The PDK used here is ASAP7 with modified .lib files: the timing, capacitance and power values were changed, while the .lef, .gds and wire RC files are unchanged. All results below are for the modified .lib, and differ from what the original PDK gives.

--- config.mk ---
export PLATFORM = asap7
export DESIGN_NAME = comparator_seq_nibble
export DESIGN_NICKNAME = d
export VERILOG_FILES = /design/src/rtl/comp_pkg.sv /design/src/rtl/comparator_4bit.sv /design/src/rtl/comparator_seq_nibble.sv
export SDC_FILE = /design/constraint.sdc
export NUM_CORES = 1
export LEC_CHECK = 0
export BC_NLDM_LIB_FILES = /design/modified/asap7sc7p5t_AO_RVT_FF_nldm_211120.lib /design/modified/asap7sc7p5t_INVBUF_RVT_FF_nldm_220122.lib /design/modified/asap7sc7p5t_OA_RVT_FF_nldm_211120.lib /design/modified/asap7sc7p5t_SIMPLE_RVT_FF_nldm_211120.lib /design/modified/asap7sc7p5t_SEQ_RVT_FF_nldm_220123.lib
export BUFFER_PORTS_ARGS = -buffer_cell BUFx3_ASAP7_75t_R
export CORE_ASPECT_RATIO = 2
export CORE_MARGIN = 0.5
export CORE_UTILIZATION = 50
export CORNER = BC
export DETAILED_ROUTE_END_ITERATION = 8
export PLACE_DENSITY_LB_ADDON = 0.1
export SLEW_MARGIN = 20
export SYNTH_ARGS = -nofsm -noshare
export SYNTH_HDL_FRONTEND = slang
export SYNTH_HIERARCHICAL = 1
export SYNTH_MINIMUM_KEEP_SIZE = 0
export SYNTH_SLANG_ARGS = --single-unit
--- constraint.sdc ---
# times in ps, capacitances in fF
create_clock -name clk -period 370 [get_ports clk]
set_input_delay 111 -clock clk [delete_from_list [all_inputs] [get_ports clk]]
set_output_delay 111 -clock clk [all_outputs]
set_load 2 [all_outputs]
--- src/rtl/comp_pkg.sv ---
// Shared types for the sequential magnitude comparator: FSM states and the
// g/l/e cascade triple carried from slice to slice.
package comp_pkg;

  typedef enum logic [1:0] {IDLE, RUN, DONE} state_t;

  typedef struct packed {
    logic g;
    logic l;
    logic e;
  } cascade_t;

  localparam cascade_t CASCADE_SEED = '{g: 1'b0, l: 1'b0, e: 1'b1};

endpackage

--- src/rtl/comparator_4bit.sv ---
// One 4-bit magnitude compare stage with cascade inputs; a strict ordering of
// this slice overrides whatever the lower slices decided.
module comparator_4bit (
  input  logic       en,
  input  logic [3:0] a,
  input  logic [3:0] b,
  input  logic       in_g,
  input  logic       in_l,
  input  logic       in_e,
  output logic       g,
  output logic       l,
  output logic       e
);

  always_comb begin
    g = in_g;
    l = in_l;
    e = in_e;
    if (en) begin
      if (a > b) begin
        g = 1'b1;
        l = 1'b0;
        e = 1'b0;
      end else if (a < b) begin
        g = 1'b0;
        l = 1'b1;
        e = 1'b0;
      end
    end
  end

endmodule

--- src/rtl/comparator_seq_nibble.sv ---
// Sequential WIDTH-bit magnitude comparator walking SLICE-bit slices LSB-first.
// Define COMP_SIGNED_EN for a two's-complement compare (MSB flipped on the top slice).
module comparator_seq_nibble
  import comp_pkg::*;
#(
  parameter int WIDTH = 32,
  parameter int SLICE = 4
) (
  input  logic             clk,
  input  logic             rst,
  input  logic             en,
  input  logic             start,
  input  logic [WIDTH-1:0] a,
  input  logic [WIDTH-1:0] b,
  output logic             busy,
  output logic             done,
  output logic             g,
  output logic             l,
  output logic             e
);

  localparam int NSLICE = WIDTH / SLICE;
  localparam int CW     = (NSLICE > 1) ? $clog2(NSLICE) : 1;
  localparam int IW     = (WIDTH > 1) ? $clog2(WIDTH) : 1;
  localparam logic [CW-1:0] LAST = CW'(NSLICE - 1);

  if (WIDTH % SLICE != 0) begin : g_bad_width
    $error("WIDTH must be a multiple of SLICE");
  end

  state_t           state_q, state_d;
  logic [CW-1:0]    cnt_q, cnt_d;
  logic [WIDTH-1:0] a_q, a_d, b_q, b_d;
  cascade_t         casc_q, casc_d;
  cascade_t         res_q, res_d;
  logic             done_q, done_d;

  logic [IW-1:0]    off;
  logic [SLICE-1:0] sa, sb;
  cascade_t         slice_out;

  assign off = IW'(int'(cnt_q) * SLICE);

  always_comb begin
    sa = a_q[off +: SLICE];
    sb = b_q[off +: SLICE];
`ifdef COMP_SIGNED_EN
    // Flipping the sign bit maps two's complement onto unsigned ordering.
    if (cnt_q == LAST) begin
      sa[SLICE-1] = ~sa[SLICE-1];
      sb[SLICE-1] = ~sb[SLICE-1];
    end
`endif
  end

  if (SLICE == 4) begin : g_nibble
    comparator_4bit u_slice (
      .en   (1'b1),
      .a    (sa),
      .b    (sb),
      .in_g (casc_q.g),
      .in_l (casc_q.l),
      .in_e (casc_q.e),
      .g    (slice_out.g),
      .l    (slice_out.l),
      .e    (slice_out.e)
    );
  end else begin : g_generic
    always_comb begin
      slice_out = casc_q;
      if (sa > sb) begin
        slice_out = '{g: 1'b1, l: 1'b0, e: 1'b0};
      end else if (sa < sb) begin
        slice_out = '{g: 1'b0, l: 1'b1, e: 1'b0};
      end
    end
  end

  always_comb begin
    state_d = state_q;
    cnt_d   = cnt_q;
    a_d     = a_q;
    b_d     = b_q;
    casc_d  = casc_q;
    res_d   = res_q;
    done_d  = 1'b0;
    case (state_q)
      IDLE, DONE: begin
        if (start && en) begin
          state_d = RUN;
          a_d     = a;
          b_d     = b;
          casc_d  = CASCADE_SEED;
          cnt_d   = '0;
        end
      end
      RUN: begin
        if (en) begin
          casc_d = slice_out;
          if (cnt_q == LAST) begin
            state_d = DONE;
            res_d   = slice_out;
            done_d  = 1'b1;
          end else begin
            cnt_d = cnt_q + 1'b1;
          end
        end
      end
      default: state_d = IDLE;
    endcase
  end

  always_ff @(posedge clk) begin
    if (rst) begin
      state_q <= IDLE;
      cnt_q   <= '0;
      a_q     <= '0;
      b_q     <= '0;
      casc_q  <= '0;
      res_q   <= '0;
      done_q  <= 1'b0;
    end else begin
      state_q <= state_d;
      cnt_q   <= cnt_d;
      a_q     <= a_d;
      b_q     <= b_d;
      casc_q  <= casc_d;
      res_q   <= res_d;
      done_q  <= done_d;
    end
  end

  assign busy = (state_q == RUN);
  assign done = done_q;
  assign g    = res_q.g;
  assign l    = res_q.l;
  assign e    = res_q.e;

endmodule

--- asap7_excerpts/config.mk ---
# Excerpt of asap7/config.mk
# A value set with ?= is a default, which the design's own settings replace.
export DONT_USE_CELLS          = *x1p*_ASAP7* *xp*_ASAP7*
export DONT_USE_CELLS          += SDF* ICG*
export PLACE_DENSITY ?= 0.60
export MIN_ROUTING_LAYER       ?= M2
export MIN_CLK_ROUTING_LAYER   ?= M4
export MAX_ROUTING_LAYER       ?= M7
--- asap7_excerpts/tech.lef ---
# Excerpt of asap7/lef/asap7_tech_1x_201209.lef
LAYER M1
  TYPE ROUTING ;
  DIRECTION VERTICAL ;
  PITCH 0.036 ;
  WIDTH 0.018 ;
END M1
LAYER M2
  TYPE ROUTING ;
  DIRECTION HORIZONTAL ;
  WIDTH 0.018 ;
  PITCH 0.045 0.036 ;
END M2
LAYER M3
  TYPE ROUTING ;
  DIRECTION VERTICAL ;
  PITCH 0.036 ;
  WIDTH 0.018 ;
END M3
LAYER M4
  TYPE ROUTING ;
  DIRECTION HORIZONTAL ;
  PITCH 0.048 ;
  WIDTH 0.024 ;
END M4
LAYER M5
  TYPE ROUTING ;
  DIRECTION VERTICAL ;
  PITCH 0.048 ;
  WIDTH 0.024 ;
END M5
LAYER M6
  TYPE ROUTING ;
  DIRECTION HORIZONTAL ;
  PITCH 0.064 ;
  WIDTH 0.032 ;
END M6
LAYER M7
  TYPE ROUTING ;
  DIRECTION VERTICAL ;
  PITCH 0.064 ;
  WIDTH 0.032 ;
  TYPE ROUTING ;
  DIRECTION VERTICAL ;
END M7
# Excerpt of asap7/lef/asap7sc7p5t_28_R_1x_220121a.lef
SITE asap7sc7p5t
  CLASS CORE ;
  SIZE 0.054 BY 0.270 ;
END asap7sc7p5t
--- asap7_excerpts/setRC.tcl ---
# Excerpt of asap7/setRC.tcl
# kohm/um and fF/um, for estimates until the routed wires are extracted.
set_layer_rc -layer M2 -resistance 4.62311E-02 -capacitance 1.84542E-01
set_layer_rc -layer M3 -resistance 3.63251E-02 -capacitance 1.53955E-01
set_layer_rc -layer M4 -resistance 2.03083E-02 -capacitance 1.89434E-01
set_layer_rc -layer M5 -resistance 1.93005E-02 -capacitance 1.71593E-01
set_layer_rc -layer M6 -resistance 1.18619E-02 -capacitance 1.76146E-01
set_layer_rc -layer M7 -resistance 1.25311E-02 -capacitance 1.47030E-01
set_wire_rc -signal -resistance 3.23151E-02 -capacitance 1.73323E-01
set_wire_rc -clock -resistance 5.13971E-02 -capacitance 1.44549E-01
--- asap7_excerpts/modified/cells.lib ---
/* modified .lib: these are not the original PDK's values */
/* Excerpt of the modified library that the flow read. It holds, for a selection of cell families,
   the type with the most total area after synthesis of run 1. Some cells of the worst setup path
   after synthesis of run 1 are included. Some of that path's arcs have their delay table, with only
   the index points near the path's slews and loads. Of an arc's conditions, only those that set its
   delay on the path are kept. The other tables are samples, cut to their first index points. All
   files have the units and conditions of the first. Everything else is left out. */
/* /design/modified/asap7sc7p5t_AO_RVT_FF_nldm_211120.lib (modified) */
library (asap7sc7p5t_AO_RVT_FF_nldm_211120) {
  delay_model : table_lookup;
  capacitive_load_unit (1,ff);
  leakage_power_unit : "1pW";
  time_unit : "1ps";
  voltage_unit : "1V";
  input_threshold_pct_fall : 50;
  input_threshold_pct_rise : 50;
  nom_voltage : 0.77;
  output_threshold_pct_fall : 50;
  output_threshold_pct_rise : 50;
  slew_lower_threshold_pct_fall : 10;
  slew_lower_threshold_pct_rise : 10;
  slew_upper_threshold_pct_fall : 90;
  slew_upper_threshold_pct_rise : 90;
  lu_table_template (delay_template_7x7_x1) {
    variable_1 : input_net_transition;
    variable_2 : total_output_net_capacitance;
  }
  cell (AO21x1_ASAP7_75t_R) {
    area : 0.08748;
    leakage_power () {
      value : 157.469;
    }
    pin (Y) {
      direction : output;
      function : "(A1 * A2) + (B)";
      timing () {
        related_pin : "A1";
        timing_sense : positive_unate;
        timing_type : combinational;
        cell_fall (delay_template_7x7_x1) {
          index_1 ("10, 20");
          index_2 ("0.72, 1.44");
          values ( \
            "28.6643, 32.6368", \
            "33.8991, 37.9042" \
          );
        }
      }
    }
    pin (A1) {
      direction : input;
      capacitance : 0.638608;
    }
    pin (A2) {
      direction : input;
      capacitance : 0.653198;
    }
    pin (B) {
      direction : input;
      capacitance : 0.653497;
    }
  }
}
/* /design/modified/asap7sc7p5t_INVBUF_RVT_FF_nldm_220122.lib (modified) */
library (asap7sc7p5t_INVBUF_RVT_FF_nldm_211120) {
  lu_table_template (delay_template_7x7_x1) {
    variable_1 : input_net_transition;
    variable_2 : total_output_net_capacitance;
  }
  power_lut_template (power_template_7x7_x1) {
    variable_1 : input_transition_time;
    variable_2 : total_output_net_capacitance;
  }
  cell (BUFx2_ASAP7_75t_R) {
    area : 0.0729;
    leakage_power () {
      value : 84.3692;
    }
    pin (Y) {
      direction : output;
      function : "A";
      internal_power () {
        related_pin : "A";
        rise_power (power_template_7x7_x1) {
          index_1 ("5, 10");
          index_2 ("1.44, 2.88");
          values ( \
            "0.19827, 0.207318", \
            "0.192335, 0.200214" \
          );
        }
      }
    }
    pin (A) {
      direction : input;
      capacitance : 0.640517;
    }
  }
  cell (BUFx3_ASAP7_75t_R) {
    area : 0.08748;
    pin (Y) {
      direction : output;
      function : "A";
      timing () {
        related_pin : "A";
        timing_sense : positive_unate;
        timing_type : combinational;
        cell_fall (delay_template_7x7_x1) {
          index_1 ("40, 80");
          index_2 ("5.76, 11.52");
          values ( \
            "27.8506, 33.1012", \
            "35.0907, 40.4644" \
          );
        }
      }
    }
    pin (A) {
      direction : input;
      capacitance : 0.769799;
    }
  }
  cell (INVx1_ASAP7_75t_R) {
    area : 0.04374;
    leakage_power () {
      value : 63.6016;
    }
    pin (Y) {
      direction : output;
      function : "!A";
      timing () {
        related_pin : "A";
        timing_sense : negative_unate;
        timing_type : combinational;
        cell_rise (delay_template_7x7_x1) {
          index_1 ("5, 10, 20");
          index_2 ("0.72, 1.44");
          values ( \
            "6.58952, 9.09509", \
            "8.46473, 11.2287", \
            "11.1185, 14.7899" \
          );
        }
      }
    }
    pin (A) {
      direction : input;
      capacitance : 0.642693;
    }
  }
}
/* /design/modified/asap7sc7p5t_OA_RVT_FF_nldm_211120.lib (modified) */
library (asap7sc7p5t_OA_RVT_FF_nldm_211120) {
  lu_table_template (delay_template_7x7_x1) {
    variable_1 : input_net_transition;
    variable_2 : total_output_net_capacitance;
  }
  power_lut_template (power_template_7x7_x1) {
    variable_1 : input_transition_time;
    variable_2 : total_output_net_capacitance;
  }
  cell (OA211x2_ASAP7_75t_R) {
    area : 0.11664;
    leakage_power () {
      value : 137.338;
    }
    pin (Y) {
      direction : output;
      function : "(A1 * B * C) + (A2 * B * C)";
      timing () {
        related_pin : "C";
        timing_sense : positive_unate;
        timing_type : combinational;
        when : "(A1 * A2 * B)";
        cell_fall (delay_template_7x7_x1) {
          index_1 ("5, 10, 20");
          index_2 ("1.44, 2.88");
          values ( \
            "30.4009, 33.6539", \
            "32.1111, 35.3789", \
            "35.7855, 39.0588" \
          );
        }
      }
      internal_power () {
        related_pin : "C";
        when : "(!A1 * A2 * B)";
        rise_power (power_template_7x7_x1) {
          index_1 ("5, 10");
          index_2 ("1.44, 2.88, 5.76");
          values ( \
            "0.152379, 0.156362, 0.162493", \
            "0.150966, 0.154814, 0.160998" \
          );
        }
      }
    }
    pin (A1) {
      direction : input;
      capacitance : 0.405875;
    }
    pin (A2) {
      direction : input;
      capacitance : 0.427814;
    }
    pin (B) {
      direction : input;
      capacitance : 0.327763;
    }
    pin (C) {
      direction : input;
      capacitance : 0.335446;
    }
  }
}
/* /design/modified/asap7sc7p5t_SIMPLE_RVT_FF_nldm_211120.lib (modified) */
library (asap7sc7p5t_SIMPLE_RVT_FF_nldm_250407) {
  lu_table_template (delay_template_7x7) {
    variable_1 : input_net_transition;
    variable_2 : total_output_net_capacitance;
  }
  cell (AND2x2_ASAP7_75t_R) {
    area : 0.08748;
    pin (Y) {
      direction : output;
      function : "(A * B)";
      timing () {
        related_pin : "A";
        timing_sense : positive_unate;
        timing_type : combinational;
        cell_fall (delay_template_7x7) {
          index_1 ("10, 20, 40");
          index_2 ("1.44, 2.88, 5.76");
          values ( \
            "21.6016, 24.5574, 29.5875", \
            "25.9586, 28.9158, 33.9513", \
            "32.8569, 35.9446, 41.0897" \
          );
        }
      }
    }
    pin (A) {
      direction : input;
      capacitance : 0.435456;
    }
    pin (B) {
      direction : input;
      capacitance : 0.444298;
    }
  }
  cell (AND3x1_ASAP7_75t_R) {
    area : 0.08748;
    cell_leakage_power : 88.3408;
    leakage_power () {
      value : 88.3408;
    }
    pin (Y) {
      direction : output;
      function : "(A * B * C)";
    }
    pin (A) {
      direction : input;
      capacitance : 0.503058;
    }
    pin (B) {
      direction : input;
      capacitance : 0.471584;
    }
    pin (C) {
      direction : input;
      capacitance : 0.496971;
    }
  }
  cell (NAND2x1_ASAP7_75t_R) {
    area : 0.08748;
    cell_leakage_power : 86.8971;
    leakage_power () {
      value : 86.8971;
    }
    pin (Y) {
      direction : output;
      function : "(!A) + (!B)";
      timing () {
        related_pin : "A";
        timing_sense : negative_unate;
        timing_type : combinational;
        cell_rise (delay_template_7x7) {
          index_1 ("5, 10");
          index_2 ("0.72, 1.44");
          values ( \
            "14.2691, 17.9532", \
            "17.2849, 20.9911" \
          );
        }
      }
    }
    pin (A) {
      direction : input;
      capacitance : 0.852394;
    }
    pin (B) {
      direction : input;
      capacitance : 0.853634;
    }
  }
  cell (NOR2x1_ASAP7_75t_R) {
    area : 0.08748;
    cell_leakage_power : 76.6077;
    leakage_power () {
      value : 76.6077;
    }
    pin (Y) {
      direction : output;
      function : "(!A * !B)";
      timing () {
        related_pin : "A";
        timing_sense : negative_unate;
        timing_type : combinational;
        cell_rise (delay_template_7x7) {
          index_1 ("5, 10");
          index_2 ("0.72, 1.44, 2.88");
          values ( \
            "10.7772, 13.7777, 19.6464", \
            "12.713, 15.8093, 21.7073" \
          );
        }
      }
    }
    pin (A) {
      direction : input;
      capacitance : 1.02407;
    }
    pin (B) {
      direction : input;
      capacitance : 1.03794;
    }
  }
  cell (OR2x2_ASAP7_75t_R) {
    area : 0.08748;
    cell_leakage_power : 167.674;
    leakage_power () {
      value : 167.674;
    }
    pin (Y) {
      direction : output;
      function : "(A) + (B)";
      timing () {
        related_pin : "A";
        timing_sense : positive_unate;
        timing_type : combinational;
        cell_rise (delay_template_7x7) {
          index_1 ("5, 10, 20");
          index_2 ("1.44, 2.88, 5.76");
          values ( \
            "15.4264, 17.9701, 22.4544", \
            "17.112, 19.6491, 24.1417", \
            "20.2888, 22.8258, 27.3065" \
          );
        }
      }
    }
    pin (A) {
      direction : input;
      capacitance : 0.654496;
    }
    pin (B) {
      direction : input;
      capacitance : 0.652128;
    }
  }
  cell (TIEHIx1_ASAP7_75t_R) {
    area : 0.04374;
    cell_leakage_power : 1.22808;
    leakage_power () {
      value : 1.22808;
    }
    pin (H) {
      direction : output;
      function : "1";
    }
  }
  cell (XNOR2x1_ASAP7_75t_R) {
    area : 0.17496;
    cell_leakage_power : 230.047;
    leakage_power () {
      value : 230.047;
    }
    pin (Y) {
      direction : output;
      function : "(A * B) + (!A * !B)";
      timing () {
        related_pin : "B";
        timing_sense : positive_unate;
        timing_type : combinational;
        when : "A";
        cell_fall (delay_template_7x7) {
          index_1 ("10, 20");
          index_2 ("0.72, 1.44");
          values ( \
            "17.9514, 20.1011", \
            "21.6304, 23.7797" \
          );
        }
      }
    }
    pin (A) {
      direction : input;
      capacitance : 1.39541;
    }
    pin (B) {
      direction : input;
      capacitance : 1.41037;
    }
  }
}
/* /design/modified/asap7sc7p5t_SEQ_RVT_FF_nldm_220123.lib (modified) */
library (asap7sc7p5t_SEQ_RVT_FF_nldm_220123) {
  lu_table_template (delay_template_7x7) {
    variable_1 : input_net_transition;
    variable_2 : total_output_net_capacitance;
  }
  power_lut_template (passive_power_template_7x1) {
    variable_1 : input_transition_time;
  }
  cell (DFFHQNx1_ASAP7_75t_R) {
    area : 0.2916;
    leakage_power () {
      value : 268.242;
    }
    pin (QN) {
      direction : output;
      function : "IQN";
      timing () {
        related_pin : "CLK";
        timing_sense : non_unate;
        timing_type : rising_edge;
        cell_fall (delay_template_7x7) {
          index_1 ("5, 10, 20");
          index_2 ("2.88, 5.76");
          values ( \
            "55.6978, 67.5702", \
            "57.7473, 69.6184", \
            "61.3786, 73.2535" \
          );
        }
      }
    }
    pin (CLK) {
      direction : input;
      capacitance : 0.417608;
      internal_power () {
        when : "(!D * !QN)";
        fall_power (passive_power_template_7x1) {
          index_1 ("5, 10");
          values ( \
            "0.58395, 0.579237" \
          );
        }
      }
    }
    pin (D) {
      direction : input;
      capacitance : 0.49708;
    }
    ff (IQN,IQNN) {
      clocked_on : "CLK";
      next_state : "!D";
    }
  }
}
The following results are with the modified .lib, not the original.
**Word-level counts from Yosys, hierarchy flattened**

Index checks and enable logic that the tools add are counted.

- $add $sub $neg: 1
- $lt $le $gt $ge: 2
- Eq/ne operators: 7
- Shift-type cells: 2
- Muxes and demuxes: 18
- Bitwise operators: 2
- Reductions and logical operators: 10

Operators by type and width:

| operator | count |
|---|---|
| indexed part select 32 x 6 -> 4 bit | 2 |
| two-way mux 3 bit | 5 |
| case mux 3 bit (2 select lines) | 2 |
| AND reduction 3 bit | 3 |
| two-way mux 1 bit | 7 |
| two-way mux 2 bit | 3 |
| inequality test 2 bit, second input constant | 3 |
| > comparator 4 bit | 1 |
| < comparator 4 bit | 1 |
| case mux 2 bit (2 select lines) | 1 |
| AND reduction 4 bit | 1 |
| adder 3 x 1 -> 3 bit, second input constant | 1 |
| == test 3 bit, second input constant | 1 |
| OR reduction 3 bit | 1 |
| == test 2 x 1 -> 1 bit, second input constant | 1 |
| == test 2 bit, second input constant | 1 |
| logical NOT 2 bit | 1 |
| inequality test 2 x 1 -> 1 bit, second input constant | 1 |
| NOT 1 bit | 2 |
| AND reduction 2 bit | 1 |
| nonzero test 2 bit | 1 |
| OR reduction 2 bit | 1 |
| logical AND 1 bit | 1 |

- Flip-flop bits (word level): 76
- Input port bits: 68
- Word-level logic and storage cells: 53

**Depth between registers and ports, before layout**

Gate-level depths: netlist of run 1.

- Depth after elaboration: 6
- Depth in mapped cells: 11
- Gate-level depth less buffers: 10

**Modules after synthesis**

Netlist of run 1, hierarchy kept.

By module, submodules not included:

| module | instances | cells each | area an instance (µm²) | seq. area each (µm²) |
|---|---|---|---|---|
| comparator_seq_nibble | 1 | 479 | 57.649 | 22.162 |
| comparator_4bit | 1 | 22 | 2.377 | 0.000 |

**Worst setup path after synthesis of run 1**

Ideal clock, no wire load.

- Path kind: register -> register
- Start: reg cnt_q[1]
- End: reg casc_q[2] in the netlist's numbering
- Setup time: 17.3 ps
- Arrival time: 327.2 ps
- Slack: 25.5 ps
- Cell stages (with the launch flop): 12
- Path buffers: 2
- Clock period less this slack: 344.5 ps
- Cell sequence: DFFHQNx1 BUFx3 BUFx2 AO21x1 AO21x1 OA21x2 XNOR2x1 AND2x2 OA211x2 OA22x2 NAND2x1 AOI21x1

RTL lines:

| element | line | text |
|---|---|---|
| start, declared | comparator_seq_nibble.sv:32 | `logic [CW-1:0] cnt_q, cnt_d;` |
| start signal, assigned | comparator_seq_nibble.sv:124 | `cnt_q <= cnt_d;` |
| end signal, assigned | comparator_seq_nibble.sv:127 | `casc_q <= casc_d;` |
| end, declared | comparator_seq_nibble.sv:34 | `cascade_t casc_q, casc_d;` |

**Use of the excerpt's cells after synthesis of run 1**

Cells by type:

| cell | count | total area (µm²) |
|---|---|---|
| DFFHQNx1 | 76 | 22.162 |
| OA211x2 | 92 | 10.731 |
| BUFx2 | 83 | 6.051 |
| NAND2x1 | 62 | 5.424 |
| OR2x2 | 33 | 2.887 |
| INVx1 | 51 | 2.231 |
| AO21x1 | 19 | 1.662 |
| BUFx3 | 13 | 1.137 |
| NOR2x1 | 11 | 0.962 |
| XNOR2x1 | 4 | 0.700 |
| AND3x1 | 4 | 0.350 |
| AND2x2 | 2 | 0.175 |
| TIEHIx1 | 1 | 0.044 |
| types not in the excerpt (18) | 50 | 5.511 |
| all cells | 501 | 60.026 |

**Slew, load and delay along the worst setup path after synthesis of run 1**

Ideal clock, no wire load.

- Path kind: register -> register
- Launch clock arrival: 0.0 ps

Arcs:

| cell | timing arc | edge in and out | input slew (ps) | load (fF) | arc delay (ps) |
|---|---|---|---|---|---|
| DFFHQNx1 | CLK->QN | rise->fall | 0.0 | 4.08 | 58.6 |
| BUFx3 | A->Y | fall->fall | 40.7 | 8.13 | 30.1 |
| BUFx2 | A->Y | fall->fall | 18.7 | 5.31 | 24.8 |
| AO21x1 | A1->Y | fall->fall | 17.5 | 0.65 | 32.2 |
| AO21x1 | A2->Y | fall->fall | 12.9 | 0.49 | 27.2 |
| OA21x2 | A2->Y | fall->fall | 11.5 | 2.76 | 23.5 |
| XNOR2x1 | B->Y | fall->fall | 12.8 | 0.93 | 19.6 |
| AND2x2 | A->Y | fall->fall | 12.7 | 0.33 | 20.5 |
| OA211x2 | C->Y | fall->fall | 6.2 | 1.25 | 30.4 |
| OA22x2 | B1->Y | fall->fall | 12.1 | 1.23 | 22.6 |
| NAND2x1 | A->Y | fall->rise | 9.2 | 1.26 | 19.6 |
| AOI21x1 | A1->Y | rise->fall | 30.0 | 0.50 | 18.1 |

- Arrival time: 327.2 ps
- Required time: 352.7 ps
- Slack: 25.5 ps

The following results are with the modified .lib, not the original.
==> out/results.txt, run 1 <==
The width of the die was 8.75 µm. Last weighted congestion value of the routability-driven placer: 0.533. Clock skew on the completed layout was measured at 3.56 ps. For the pin with the worst max-slew slack, the measured transition is 118 ps. The number of standard cells in the final layout excluding fillers was 612; the die height was 16.5 µm. The count of instances resized after the clock tree is built was 0. For the total routed wirelength, the log shows 1020 µm. Traced cell by cell, the critical path runs through BUFx6f > NOR2x1 > AO21x1 > AO21x1 > OA21x2 > XNOR2x1 > AND2x2 > OA211x2 > OAI22x1 > NAND2x1 > AOI21x1. The routed layout has 3,755 vias. The combinational group share of total power was 21.0%; the number of H-tree branching levels was 3. For the number of clock sinks, the log shows 76. For the effective utilization at floorplan, the log shows 50.9%. The run gives 0 as the number of remaining DRC errors. The largest net degree at the start of global routing was 53; the worst-skew pair later-pin latency was 51 ps.

The xor and xnor fraction of the mapped netlist area was 1.17%. Among all flip-flop cells after synthesis, the most frequent one is DFFHQNx1_ASAP7_75t_R. The cell that appears most often on the critical path is AO21x1_ASAP7_75t_R. The min-delay analysis places its worst path in the category reg2reg. Total instance count after detailed placement: 597.

For this block, the initial DRC count from the detailed router was 102. For this design the static power due to leakage is 0.0615 µW. At the worst endpoint, the arrival time is 377 ps. TritonCTS built the clock tree. Of the available clock period, the critical path in the final layout requires 93.1%. Derived from the worst setup path, the maximum achievable clock frequency is 2900 MHz. 0 antenna diodes ended up in the layout. STA classifies the critical path endpoint as a register.

The longest clock path from root to sink contains 2 buffers. The wire-length estimate of the detail-placed layout is 742 µm. The tools report the cell area after placement as 62.9 µm². In the synthesized netlist, the cells that appear most often are OA211x2_ASAP7_75t_R, BUFx2_ASAP7_75t_R, DFFHQNx1_ASAP7_75t_R. The synthesized netlist occupies a cell area of 60.0 µm². The initialized floorplan defines 57 standard-cell rows. The number of buffers added to fix hold violations after cts was 0; the largest driver fanout on the critical path was 33. Flip-flop and latch count after synthesis: 76. Dominant cell by count in the synthesized netlist: OA211x2_ASAP7_75t_R.

Input and output buffers added on the ports amount to 72. The average routed wire per standard cell came out at 1.67 µm. The flow ran to the end, and the final reports show no timing, DRC or antenna violations. For this design, the slowest cell found on the critical path is DFFHQNx2_ASAP7_75t_R. The largest delay contributor family on the critical path is compound AO/OA/AOI/OAI gates. Power comes to 551 µW. Synthesis produced 501 cells.

In this run the power spent charging and discharging nets is 156 µW. Adding up every negative setup slack in the final design gives 0 ps. The final max-slew violation count came out at 0.

VDD sags by at most 1650 µV. The first global-routing pass estimated 1670 µm of wire. The logs give 50.6% for the proportion of power drawn by flip-flops and latches and 0 for the max-cap violation count. The tree is rooted in a BUFx4_ASAP7_75t_R. The adder-cell area share of the yosys netlist came out at 0%. In this run the power density over the cells is 8580 nW/µm².

Using the TritonRoute via totals, the vias-per-cell ratio works out to 6.14. The buffer count from post-CTS setup fixing is 0, and the total die area is 144 µm². For this run, the total global-route usage over all layers was measured as 9.22%. Largest stage delay on the critical path: 63 ps.

The worst endpoint required time is 403 ps. Net switching is 28.3% of the power. The async set or reset register ratio after synthesis works out to 0%. The post-route netlist has 49.2% of its cells at a drive strength greater than 1. The run gives 0 as the final antenna-violating net count. In the post-synthesis netlist, the biggest area contributors are DFFHQNx1_ASAP7_75t_R, OA211x2_ASAP7_75t_R, BUFx2_ASAP7_75t_R.

Compared with the post-synthesis result, the final layout area differs by 7.00%. Measured against its own limit, the worst slew margin works out to 63.1%. For the number of global-route vias before repair, the log shows 3,693. Summed over all instances, the cell type with the most area after synthesis is DFFHQNx1_ASAP7_75t_R. The portion of the post-synthesis area used by sequential elements is 36.9%, and the fraction of post-synthesis cell area in the top cell type by area is 36.9%. The count of nets after finishing was 562. With fillers left out, the area of the finished cells amounts to 64.2 µm². Counting distinct cell types in the post-synthesis netlist gives 31. STA classifies the critical path startpoint as a register. Setup repair after global routing left no endpoint under its margin.

The run gives 0 as the final hold violation count. The total overflow left after global routing is 0. The post-synthesis average cell area is 0.120 µm². The worst path in the final design needs a cycle of 344 ps, including I/O delays and setup. In this run, the clock network consumes 28.4% of the power. Summing the areas of all compound-gate instances in the mapped netlist gives 25.7% of the synthesized area. Clock-pin slew was measured on the worst setup and hold paths at 17 ps. Fill cells in the final layout number 663. The critical path is of the reg2reg type.

For this run, the number of Yosys warnings is 33. After synthesis, the largest family of logic cells by area is compound AO/OA/AOI/OAI gates. The number of buffers added by the clock tree synthesis step was 9; the detailed-router iteration count before antenna repair was 4. Of the total synthesized cell area, the portion taken by AND, OR, NAND and NOR gates is 19.4%. For this design the top-level I/O count stands at 73.

The buffers plus inverters on the worst setup path was 1. Cell internal power was estimated by the tool at 395 µW. The tools report the area of the placeable core as 118 µm². The final-report setup violation count was 0.
path summary, 6_finish.rpt:
| path | startpoint | to | slack [ps] | cells past startpoint |
|---|---|---|---|---|
| hold reg to reg | casc_q[2] | casc_q[2] | 63 | 2 |
| setup / recovery | cnt_q[1] | casc_q[1] | 26 | 11 |
| hold / removal | casc_q[2] | casc_q[2] | 63 | 2 |
| setup reg to reg | cnt_q[1] | casc_q[1] | 26 | 11 |
flip-flops by register name, summed over array words and instances, names as in the netlist:
signal	flops
casc_q	3
e	1
a_q	32
cnt_q	3
g	1
b_q	32
state_q	2
l	1
done	1
cells by family (layout without fill, tap and decap cells):
| kind of cell | count (synthesis) | after routing |
|---|---|---|
| buffers and inverters | 152 | 148 |
| AO/OA/AOI/OAI | 137 | 137 |
| flip-flops | 76 | 76 |
| other | 1 | 2 |
| XOR/XNOR | 4 | 4 |
| AND/OR/NAND/NOR | 131 | 131 |
metrics by stage:
step / worst slack [ps] / hold WS (ps) / util [%]
final: 25.6 / 62.8 / 54.4
after global routing: 16.2 / 65.4 / 54.4
after CTS: 29.3 / 63.4 / 54.4
after detailed placement: 24.5 / 62.3 / 53.3
after global placement: 26.2 / 61.7 / 53.3
after floorplan: 25.5 / 59.8 / -
metal layers:
metal	GRT usage, %	wire, µm	up-vias
M7	0	0	-
M6	0	0	0
M5	3.76	34	0
M4	1.68	48	52
M3	19.7	546	155
M2	19.8	395	1956
M1	-	-	1592
worst min-delay path, delay by kind of cell (launching register included):
kind	cells	cell delay, ps
compound gates	1	12
flops	1	51
simple gates	1	15
power groups by stage:
stage	registers [µW]	logic, µW	clock network [µW]
after global placement	288	116	0
after detailed placement	287	116	0
final	279	116	156
after CTS	279	116	159
after floorplan	286	109	0
after global routing	279	123	167
final cells by class:
class	count	area, µm²	share of cell area [%]
Multi-Input combinational cell	272	27.8	43.3
Sequential cell	76	22.2	34.5
Timing Repair Buffer	81	7.20	11.2
Tap cell	114	3.32	5.18
Inverter	52	2.29	3.56
Clock buffer	11	1.06	1.66
Clock inverter	4	0.292	0.454
Tie cell	2	0.0875	0.136
layout by cell type (no fill, tap or decap), drive strengths merged, types with 2 or more instances in the layout:
| cell type | netlist | routed |
|---|---|---|
| AOI21 | 4 | 4 |
| XNOR2 | 4 | 4 |
| TIEHI | 1 | 2 |
| AND2 | 3 | 3 |
| NOR2 | 11 | 11 |
| OR4 | 2 | 2 |
| INV | 52 | 56 |
| OR2 | 33 | 33 |
| OA21 | 15 | 15 |
| AO21 | 19 | 19 |
| DFFHQN | 76 | 76 |
| OR3 | 14 | 14 |
| AND3 | 4 | 4 |
| NAND2 | 63 | 63 |
| OA211 | 92 | 92 |
| BUF | 100 | 92 |
(Power assumes the default switching activity.)
==> inputs of run 2 (changes only) <==
ABC_AREA = 1   (was default)
The following results are with the modified .lib, not the original.
==> run 2 against run 1 <==
Maximum frequency decreased by 1.0%. Clock-buffer cell count increased by 1. Clock power increased by 49%. Final cell count increased by 19%. Design area increased by 15%. Critical path type unchanged. Critical endpoint is now casc_q[2].
==> out/results.txt, run 2 <==
The flow ran to the end, and the final reports show no timing, DRC or antenna violations. The highest metal layer carrying signal wires in the routed design is M5. Traced cell by cell, the critical path runs through BUFx6f > NAND2x1 > OA21x2 > OA21x2 > OAI21x1 > XNOR2x2 > OAI21x1 > OAI21x1 > INVx2 > OAI21x1 > INVx2 > INVx1 > OAI22x1 > INVx1 > NOR2x1. The largest driver fanout on the critical path came out at 44. The number of vias in the routed layout is 4,644, and the final hold violation count is 0.

The post-synthesis average cell area was 0.113 µm². STA puts the critical path data required time at 406 ps. On the final layout, the worst clock skew is 4.05 ps. The detailed router put a total of 412 µm of wire on M2.

In this run, post-CTS hold repair placed 0 buffers. In this run the cell area of the synthesized design comes to 69.6 µm². The tools report the area of the placeable core as 136 µm². In the final layout, the registers with the most flip-flops are a_q: 32 flops, b_q: 32 flops. The detailed-router iteration count before antenna repair was 4. In this run the power density over the cells is 9160 nW/µm². Detailed routing placed a total of 761 µm of wire on M3.

The clock period could shrink to 348 ps. The critical path arrival came out at 384 ps. The async set or reset register ratio after synthesis was 0%.

Summed over all cells, the static leakage comes to 0.0656 µW. Yosys attributes the largest share of cell area to DFFHQNx1_ASAP7_75t_R, OA211x2_ASAP7_75t_R, OAI21x1_ASAP7_75t_R. The tools report the maximum buffer depth of the clock tree as 2. The total instance count after detailed placement is 710. In this run the clock root is driven by a BUFx4_ASAP7_75t_R. Detailed-placement wirelength estimate: 905 µm.

Dominant cell type by count on the critical path: OAI21x1_ASAP7_75t_R. Among all cell types in the netlist, the one instantiated most often is INVx1_ASAP7_75t_R. Worst setup path category: reg2reg. The clock drives 76 sinks. In this run the core area contains 61 standard-cell rows.

After the last flow step, the layout net total stands at 667. The tools report the setup TNS as 0 ps. The tightest min-delay check is of the reg2reg type. After detailed routing, the number of remaining DRC violations is 0. The synthesis-to-finish area growth came out at 5.80%.

Most common flop cell mapped by yosys: DFFHQNx1_ASAP7_75t_R. For this run, the slowest stage of the critical path takes 64 ps. Grouping stages by cell kind, the critical path spends the most delay in compound AO/OA/AOI/OAI gates. The global-route total usage across every layer is 9.79%. The core occupancy in the finished layout is 54.1%. The post-route netlist has 33.8% of its cells at a drive strength greater than 1. During synthesis, Yosys emitted a total of 33 warnings. The number of global-route vias before repair was 4,678; the number of buffers inserted by port buffering was 72. The max-cap violation count is 0. The first global-routing pass estimated 2090 µm of wire. For this run, the number of standard cells in the final layout without fillers is 726. For the number of buffers added by the clock tree synthesis step, the log shows 9. The detail route stage leaves a number of antenna-violating nets equal to 0.

Dividing the detail-routed wire length by the instance count gives 1.75 µm. The width of the die is 9.34 µm. By count the netlist is led by INVx1_ASAP7_75t_R, DFFHQNx1_ASAP7_75t_R, OA211x2_ASAP7_75t_R. Summed over all layers, the global routing overflow is 0. Measured against its own limit, the worst slew margin works out to 39.5%. The first routing iteration left 153 violations.

The most common cell after layout, fill and taps aside is INVx1_ASAP7_75t_R. The detailed-route vias per instance works out to 6.40. Setup repair after global routing left no endpoint under its margin.

DFFHQNx1_ASAP7_75t_R takes more of the synthesized area than any other cell. The worst-skew pair later-pin latency is 52 ps. The register clock-pin slew on the reported worst setup and hold paths was 18 ps; the die height was 17.7 µm. The total routed wirelength is 1270 µm. The final-report setup violation count came out at 0. Portion of the post-synthesis area used by sequential elements: 31.8%. Entering global routing, the biggest net connects 75 pins. The library cells used most frequently in the layout, excluding fill and tap cells, are INVx1_ASAP7_75t_R, BUFx3_ASAP7_75t_R, DFFHQNx1_ASAP7_75t_R. The largest individual stage delay along the critical path comes from the cell DFFHQNx2_ASAP7_75t_R. Together, buffers and inverters on the worst path number 5. The transition time at the pin with the least slew margin is 193 ps. TritonCTS built the clock tree.

Wire segments on M4 add up to 57 µm in the final route. Synthesis produced a netlist whose cell count is 614. Timing would allow up to 2870 MHz. The flip-flop and latch count after synthesis came out at 76. The logs give 2170 µV for the maximum vdd drop and 51.2% for the effective utilization at floorplan. The final max-slew violation count is 0.

STA classifies the critical path endpoint as a register. The clock tree synthesis step divided the H-tree into 3 levels. The number of diodes added for antenna fixing is 0, and the final cycle utilization of the critical path is 94.0%. At the end of routability-driven placement, the weighted congestion stood at 0.531. 73 I/O pins were placed. The total die area was 165 µm². The worst setup path is launched from a register.

For the count of unique library cells instantiated by Yosys, the log shows 27. The top cell type by area accounts for 31.8% of the synthesized area.
## run 2: cell count changes in the layout (fill, tap and decap cells not counted), sizes merged, moves of 12 or more
cell / before / now
NAND2: 63 / 26
OA211: 92 / 64
AND3: 4 / 16
OR3: 14 / 1
INV: 56 / 120
NOR2: 11 / 50
OR2: 33 / 0
OAI21: 1 / 62
OR4: 2 / 63
AO21: 19 / 7
## run 2: through the flow
step | instance area (µm²) | worst slack [ps] | power, µW | hold WS (ps)
after CTS | 73.5 | 26.3 | 676 | 59.3
after global placement | 71.2 | 34.4 | 449 | 59.1
after floorplan | 69.6 | 36.1 | 442 | 56.0
after detailed placement | 71.2 | 29.8 | 451 | 58.5
final | 73.6 | 22.1 | 675 | 58.9
after global routing | 73.6 | 10.4 | 696 | 62.0
## run 2: logic make-up after synthesis
logic type | synth area share [%]
buffers and inverters | 21.3
and+or+nand+nor | 22.2
AOI/OAI and AO/OA | 24.1
DFF | 31.8
xor gates and xnor gates | 0.482
other | 0.0628
## run 2: final timing paths
| check | cells past startpoint | end | slack [ps] | start |
|---|---|---|---|---|
| max | 15 | casc_q[2] | 22 | cnt_q[1] |
| min | 2 | casc_q[0] | 59 | casc_q[0] |
| max reg2reg | 15 | casc_q[2] | 22 | cnt_q[1] |
| min reg2reg | 2 | casc_q[0] | 59 | casc_q[0] |
## run 2: layout make-up
| class | count | area [µm²] |
|---|---|---|
| Tap cell | 122 | 3.56 |
| Timing Repair Buffer | 83 | 7.49 |
| Tie cell | 2 | 0.0875 |
| Sequential cell | 76 | 22.2 |
| Multi-Input combinational cell | 311 | 32.8 |
| Fill cell | 818 | 62.4 |
| Clock inverter | 4 | 0.321 |
| Clock buffer | 12 | 1.91 |
| Inverter | 116 | 5.32 |
## run 2: repair_timing
| item | CTS | global route |
|---|---|---|
| resized for setup | 0 | 3 |
| setup buffers | 0 | 0 |
| setup endpoints to repair | 0 | 1 |
| endpoints found under the hold margin | 0 | 0 |
## run 2: power breakdown
group	total [µW]	switching (µW)	internal (µW)
registers	282	14.1	268
logic	161	89.9	70.8
clock network	232	107	125
total	675	211	464
## run 2: tightest hold or removal path, cell delays in order, from the launching register on
cell	delay (ps)
DFFHQNx1_ASAP7_75t_R	48
INVx1_ASAP7_75t_R	9
OA21x2_ASAP7_75t_R	19
## run 2: layer usage
metal | vias up | track usage [%]
M7 | - | 0
M6 | 0 | 0
M5 | 0 | 3.06
M4 | 57 | 2.31
M3 | 181 | 23.6
M2 | 2467 | 17.8
M1 | 1939 | -
